$ cat src/rtl/regfile_pkg.sv
// Shared constants and helpers for the multiport register file.
// Default geometry, the hard-wired zero register index and a popcount helper.
package regfile_pkg;

    localparam int ZERO_IDX   = 0;
    localparam int DEF_DATA_W = 32;
    localparam int DEF_ADDR_W = 5;
    localparam int POP_MAX    = 256;

    // Population count over a zero-extended vector of up to POP_MAX bits.
    function automatic logic [15:0] popcount(input logic [POP_MAX-1:0] v);
        logic [15:0] n;
        n = '0;
        for (int k = 0; k < POP_MAX; k++) begin
            n = n + 16'(v[k]);
        end
        return n;
    endfunction

endpackage

$ cat src/rtl/regfile_multiport_if.sv
// Bus bundle between decode/writeback and the register file.
// master: drives rd_addr, wr_*, resv_*; slave: drives rd_data, rd_busy, busy_cnt.
interface regfile_multiport_if
    import regfile_pkg::*;
#(
    parameter int DATA_W = DEF_DATA_W,
    parameter int ADDR_W = DEF_ADDR_W,
    parameter int N_READ = 2
);

    logic [N_READ*ADDR_W-1:0] rd_addr;
    logic [N_READ*DATA_W-1:0] rd_data;
    logic [N_READ-1:0]        rd_busy;
    logic                     wr_en;
    logic [ADDR_W-1:0]        wr_addr;
    logic [DATA_W-1:0]        wr_data;
    logic                     resv_en;
    logic [ADDR_W-1:0]        resv_addr;
    logic [ADDR_W:0]          busy_cnt;

    modport master (
        output rd_addr, wr_en, wr_addr, wr_data, resv_en, resv_addr,
        input  rd_data, rd_busy, busy_cnt
    );

    modport slave (
        input  rd_addr, wr_en, wr_addr, wr_data, resv_en, resv_addr,
        output rd_data, rd_busy, busy_cnt
    );

endinterface

$ cat src/rtl/regfile_scoreboard.sv
// Per-register busy bits with registered population count.
// Ports: clk, rst, setEn/setAddr (reserve), clrEn/clrAddr (writeback), busy, busyCnt.
module regfile_scoreboard
    import regfile_pkg::*;
#(
    parameter int ADDR_W = DEF_ADDR_W
) (
    input  logic                  clk,
    input  logic                  rst,
    input  logic                  setEn,
    input  logic [ADDR_W-1:0]     setAddr,
    input  logic                  clrEn,
    input  logic [ADDR_W-1:0]     clrAddr,
    output logic [2**ADDR_W-1:0]  busy,
    output logic [ADDR_W:0]       busyCnt
);

    localparam int DEPTH = 2**ADDR_W;

    logic [DEPTH-1:0]   busyNext;
    logic [POP_MAX-1:0] busyWide;
    logic [ADDR_W:0]    cntNext;

    // Clear first so a same-address reservation wins.
    always_comb begin
        busyNext = busy;
        if (clrEn) busyNext[clrAddr] = 1'b0;
        if (setEn) busyNext[setAddr] = 1'b1;
        busyWide = '0;
        busyWide[DEPTH-1:0] = busyNext;
        cntNext = (ADDR_W+1)'(popcount(busyWide));
    end

    always_ff @(posedge clk) begin
        if (rst) begin
            busy    <= '0;
            busyCnt <= '0;
        end else begin
            busy    <= busyNext;
            busyCnt <= cntNext;
        end
    end

endmodule

$ cat src/rtl/regfile_multiport.sv
// Multiport register file: N_READ combinational reads, one write, busy scoreboard.
// Ports: clk, rst (sync, active high), bus (slave side of regfile_multiport_if).
module regfile_multiport
    import regfile_pkg::*;
#(
    parameter int DATA_W   = DEF_DATA_W,
    parameter int ADDR_W   = DEF_ADDR_W,
    parameter int N_READ   = 2,
    parameter int ZERO_REG = 1,
    parameter int BYPASS   = 1
) (
    input logic                clk,
    input logic                rst,
    regfile_multiport_if.slave bus
);

    localparam int DEPTH = 2**ADDR_W;
    localparam logic [ADDR_W-1:0] ZERO = ADDR_W'(ZERO_IDX);

    logic [DATA_W-1:0] mem [DEPTH];
    logic [DEPTH-1:0]  busy;
    logic              wrEff;
    logic              resvEff;

    // Register 0 swallows writes and reservations when hard-wired.
    // Reset also suppresses the write so nothing is bypassed that cycle.
    assign wrEff = bus.wr_en && !rst &&
                   !(ZERO_REG != 0 && bus.wr_addr == ZERO);
    assign resvEff = bus.resv_en &&
                     !(ZERO_REG != 0 && bus.resv_addr == ZERO);

    always_ff @(posedge clk) begin
        if (rst) begin
            for (int k = 0; k < DEPTH; k++) mem[k] <= '0;
        end else if (wrEff) begin
            mem[bus.wr_addr] <= bus.wr_data;
        end
    end

    regfile_scoreboard #(.ADDR_W(ADDR_W)) uScb (
        .clk     (clk),
        .rst     (rst),
        .setEn   (resvEff),
        .setAddr (bus.resv_addr),
        .clrEn   (wrEff),
        .clrAddr (bus.wr_addr),
        .busy    (busy),
        .busyCnt (bus.busy_cnt)
    );

    for (genvar i = 0; i < N_READ; i++) begin : gRead
        logic [ADDR_W-1:0] addr;
        logic [DATA_W-1:0] data;
        logic              busyR;

        assign addr = bus.rd_addr[i*ADDR_W +: ADDR_W];

        // A bypassed write also shows the clear of its busy bit;
        // a same-cycle reservation only lands at the edge.
        always_comb begin
            data  = mem[addr];
            busyR = busy[addr];
            if (BYPASS != 0 && wrEff && bus.wr_addr == addr) begin
                data  = bus.wr_data;
                busyR = 1'b0;
            end
            if (ZERO_REG != 0 && addr == ZERO) begin
                data  = '0;
                busyR = 1'b0;
            end
        end

        assign bus.rd_data[i*DATA_W +: DATA_W] = data;
        assign bus.rd_busy[i] = busyR;
    end

endmodule

$ cat src/flat_wrapper.sv
// flat-port wrapper written by rule: the top's interface ports become plain ports
module regfile_multiport_flat import regfile_pkg::*;
#(
    parameter int DATA_W   = DEF_DATA_W,
    parameter int ADDR_W   = DEF_ADDR_W,
    parameter int N_READ   = 2,
    parameter int ZERO_REG = 1,
    parameter int BYPASS   = 1
)
  (clk, rst, bus_rd_addr, bus_wr_en, bus_wr_addr, bus_wr_data, bus_resv_en, bus_resv_addr, bus_rd_data, bus_rd_busy, bus_busy_cnt);
  regfile_multiport_if #(.DATA_W(DATA_W), .ADDR_W(ADDR_W), .N_READ(N_READ)) bus_i ();
  input logic clk;
  input logic rst;
  input wire logic [$bits(bus_i.rd_addr)-1:0] bus_rd_addr;
  input wire logic [$bits(bus_i.wr_en)-1:0] bus_wr_en;
  input wire logic [$bits(bus_i.wr_addr)-1:0] bus_wr_addr;
  input wire logic [$bits(bus_i.wr_data)-1:0] bus_wr_data;
  input wire logic [$bits(bus_i.resv_en)-1:0] bus_resv_en;
  input wire logic [$bits(bus_i.resv_addr)-1:0] bus_resv_addr;
  output wire logic [$bits(bus_i.rd_data)-1:0] bus_rd_data;
  output wire logic [$bits(bus_i.rd_busy)-1:0] bus_rd_busy;
  output wire logic [$bits(bus_i.busy_cnt)-1:0] bus_busy_cnt;
  assign bus_i.rd_addr = bus_rd_addr;
  assign bus_i.wr_en = bus_wr_en;
  assign bus_i.wr_addr = bus_wr_addr;
  assign bus_i.wr_data = bus_wr_data;
  assign bus_i.resv_en = bus_resv_en;
  assign bus_i.resv_addr = bus_resv_addr;
  assign bus_rd_data = bus_i.rd_data;
  assign bus_rd_busy = bus_i.rd_busy;
  assign bus_busy_cnt = bus_i.busy_cnt;
  regfile_multiport #(.DATA_W(DATA_W), .ADDR_W(ADDR_W), .N_READ(N_READ), .ZERO_REG(ZERO_REG), .BYPASS(BYPASS)) u_core (.clk(clk), .rst(rst), .bus(bus_i));
endmodule
$ cat config.mk
export PLATFORM = asap7
export DESIGN_NAME = regfile_multiport_flat
export DESIGN_NICKNAME = d
export VERILOG_FILES = /design/src/rtl/regfile_pkg.sv /design/src/rtl/regfile_multiport_if.sv /design/src/rtl/regfile_scoreboard.sv /design/src/rtl/regfile_multiport.sv /design/src/flat_wrapper.sv
export SDC_FILE = /design/constraint.sdc
export NUM_CORES = 2
export LEC_CHECK = 0
export ABC_AREA = 0
export BUFFER_PORTS_ARGS = -buffer_cell BUFx2_ASAP7_75t_R
export CAP_MARGIN = 0
export CORE_UTILIZATION = 51
export CORNER = BC
export CTS_BUF_LIST = BUFx8_ASAP7_75t_R
export CTS_CLUSTER_SIZE = 30
export DETAILED_ROUTE_END_ITERATION = 10
export GPL_ROUTABILITY_DRIVEN = 1
export PLACE_DENSITY = 0.65
export SYNTH_ARGS = -nofsm -noshare
export SYNTH_HDL_FRONTEND = slang
export SYNTH_HIERARCHICAL = 1
export SYNTH_MINIMUM_KEEP_SIZE = 0
export SYNTH_SLANG_ARGS = --single-unit
$ cat constraint.sdc
# times in ps, capacitances in fF
create_clock -name clk -period 780 [get_ports clk]
set_clock_uncertainty 10 [all_clocks]
set_input_delay 78 -clock clk [delete_from_list [all_inputs] [get_ports clk]]
set_output_delay 78 -clock clk [all_outputs]
set_load 2 [all_outputs]
==> impl_metrics.ini <==
[pwr]
sw_frac_of_total_pct = 28.03
seqPwrFrac_pct = 45.3
share_comb_of_total_power_pct = 18.2
total_power_w = 0.004548
leakage_nw = 636.1
vdd_drop_max_v = 0.002084
p_int_w = 0.003272
power_frac_clock_pct = 36.5
p_switching_w = 0.001275
powerDensity_nw_per_um2 = 4900

[timing]
post-route-min-period_ps = 664.7
finalSetupViolCount = 0
post-route-period-util_pct = 85.22
slew_headroom_pct = -20.30
rsz0062_at_grt = false
hold_viol = 0
fmax_mhz = 1504
setup_tns_ps = 0
hold_slack_ps = 34.68
drv_slew = 63
tightest_slew_ps = 385.0

[finish]
area_growth_pct = -0.1913
finalNetCount = 7247
fin_util_pct = 51.32
fin_cells = 7643
fillCellCount = 9340
drive_gt1_share_pct = 35.66
diodes = 0

[grt]
grt_pass1_vias = 63810
grt.total_usage_pct = 18.69
grt-ovfl-total = 0
grt_pass1_wl_um = 44460
grt_max_degree = 151

[outcome]
status = complete, but fails checks
violations = slew limit

[min_path]
min_path_type = primary input to register

[synthesis]
yosysMostFrequentCell = DFFHQNx1
ys_warn_count = 34
synth_nets = 7754
syn_inst = 7674
synthFlopType = DFFHQNx1
ys_seq_elements = 1030
synth-seq-area-share_pct = 32.30
synth_area_per_cell_sq_um = 0.1212
synthArstFlopShare_pct = 0
synthTopCellsByArea = DFFHQNx1 (32%), OA21x2 (11%), OAI21x1 (8.4%), OA211x2 (7.8%), BUFx2 (6.2%)
synth_area_sq_um = 929.9
ys_top_cells_by_count = DFFHQNx1 (1030), OA21x2 (1020), BUFx2 (790)
yosys.area.top_type = DFFHQNx1
synth.top_cell.area_share_pct = 32.30
yosysUniqueCellTypes = 44

[worst_setup_path]
critPathKind = primary input to register
critPathRequiredTime_ps = 841
critPathMaxFanout = 18
critPathCapture = u_core/uScb/busyCnt[3]$_SDFF_PP0_
r2r_slack_ps = 200
r2r_cells = 21
worstReg2RegStart = u_core/uScb/busy[10]$_SDFF_PP0_
crit_arrival_ps = 726
endpoint_kind = register
start_kind = primary input
rr_endpoint = u_core/uScb/busyCnt[3]$_SDFF_PP0_
crit_start = bus_wr_addr[3]

[route]
wl_per_cell_um = 4.270
via_count = 78650
m3_length_um = 15230
viasPerCell = 10.29
wl_m4_um = 5829
wl_m2_um = 10440
antenna_left = 0
firstDrtPassIters = 6
drtIter0Drc = 2572
wirelength_um = 32640
drc = 0

[flow_run]
max-cap-violations = 0

[cts]
cts_buffer_depth = 3
insertion_delay_ps = 82
clkTransAtPathRegs_ps = 11
cts_resized = 0
cts_root_buf = BUFx8
cts_htree_levels = 4
postCtsSetupRepairBufs = 0
cts_sinks = 1030
cts_tree = built
hold_buffers = 0
numCtsBuffers = 131

[place]
place.port_buffers = 127
gp_congestion = 0.5947
dpl.hpwl_um = 17950
dpl.cell_count = 7426

[floorplanning]
initial_core_util_pct = 51.42
fp.dieW_um = 44.70
dieArea_sq_um = 1998
die_h_um = 44.70
coreArea_sq_um = 1808
rows = 157
boundaryPins = 128
## cells in the final DEF, fill, tap and decap left out, drive strengths merged, types with 13 or more instances in the layout
master and count:
DFFHQN 1030, OA21 1020, INV 737, OAI21 667
NAND2 633, OA211 623, AO21 543, BUF 414
AO32 402, AND2 375, OR3 226, AO221 96
AND3 96, NOR2 83, AOI22 59, OR5 30
FA 24, AO22 22, OR4 22, AO222 21
AOI211 20, OR2 19, AOI221 15, XNOR2 14
OA33 13, OA22 13
## worst min path at each step
stage	cells after the start	startpoint	endpoint	slack, ps
after floorplan	2	u_core/mem[1][25]$_SDFFCE_PN0P_	u_core/mem[1][25]$_SDFFCE_PN0P_	35
after global placement	2	u_core/mem[2][22]$_SDFFCE_PN0P_	u_core/mem[2][22]$_SDFFCE_PN0P_	36
after detailed placement	2	u_core/mem[3][2]$_SDFFCE_PN0P_	u_core/mem[3][2]$_SDFFCE_PN0P_	36
after CTS	2	bus_wr_data[20]	u_core/mem[15][20]$_SDFFCE_PN0P_	22
after global routing	2	bus_wr_data[20]	u_core/mem[9][20]$_SDFFCE_PN0P_	28
final	2	bus_wr_data[26]	u_core/mem[3][26]$_SDFFCE_PN0P_	35
## routing by layer
| metal | track usage [%] | vias up | share of wire [%] |
|---|---|---|---|
| M1 | - | 26350 | - |
| M2 | 42.57 | 43260 | 32 |
| M3 | 37.15 | 8144 | 47 |
| M4 | 7.648 | 869 | 18 |
| M5 | 4.055 | 20 | 3.4 |
| M6 | 0.01224 | 4 | 0.061 |
| M7 | 0.02757 | - | 0.0061 |
## through the flow
step                area (sq um)  setup slack [ps]
CTS                        927.8             129.7
global route               928.1             95.66
detailed placement         898.3             30.98
floorplan                  929.9             65.31
finish                     928.1             115.3
global placement           898.3             38.51
## kinds of logic (layout without fill, tap and decap cells)
| family | after synthesis | count (layout) | share of synthesized area [%] |
|---|---|---|---|
| AO/OA/AOI/OAI | 3528 | 3528 | 41.99 |
| buffers and inverters | 1575 | 1151 | 10.55 |
| AND/OR/NAND/NOR | 1497 | 1497 | 14.30 |
| flip-flops | 1030 | 1030 | 32.30 |
| adder cells (fa/ha/maj) | 27 | 27 | 0.5692 |
| XOR/XNOR | 17 | 17 | 0.2963 |
## area by class of cell
class | instances | area [sq um] | area share [%]
Sequential cell | 1030 | 300.3 | 32.36
Clock inverter | 66 | 3.193 | 0.3440
Inverter | 671 | 29.61 | 3.191
Timing Repair Buffer | 264 | 24.68 | 2.660
Clock buffer | 150 | 26.24 | 2.828
Multi-Input combinational cell | 5069 | 532.6 | 57.38
Tap cell | 393 | 11.46 | 1.235
## power groups by stage
stage	logic (W)	clock network (W)	registers, W
3_5_place_dp	0.000793	0	0.00212
5_1_grt	0.000837	0.00172	0.00206
2_1_floorplan	0.000645	0	0.00212
3_3_place_gp	0.000792	0	0.00212
4_1_cts	0.000795	0.00165	0.00206
6_report	0.000827	0.00166	0.00206
## critical path: stages
cell and delay (ps):
BUFx2 28, OR5x1 23, AND3x1 29, AND3x1 39, AO21x1 22, OAI21x1 13
FAx1 63, INVx1 16, FAx1 17, INVx1 13, FAx1 53, XOR2x2 33
FAx1 40, INVx1 15, FAx1 32, INVx1 14, FAx1 32, INVx1 13
FAx1 23, INVx1 14, FAx1 24, XNOR2x2 31, XNOR2x2 21, XNOR2x2 20
AND2x2 14
## flip-flops by register name, summed over array words and instances (netlist names)
signal	cells
u_core/mem	992
u_core/uScb/busy	32
u_core/uScb/busyCnt	6
(Power assumes the default switching activity.)
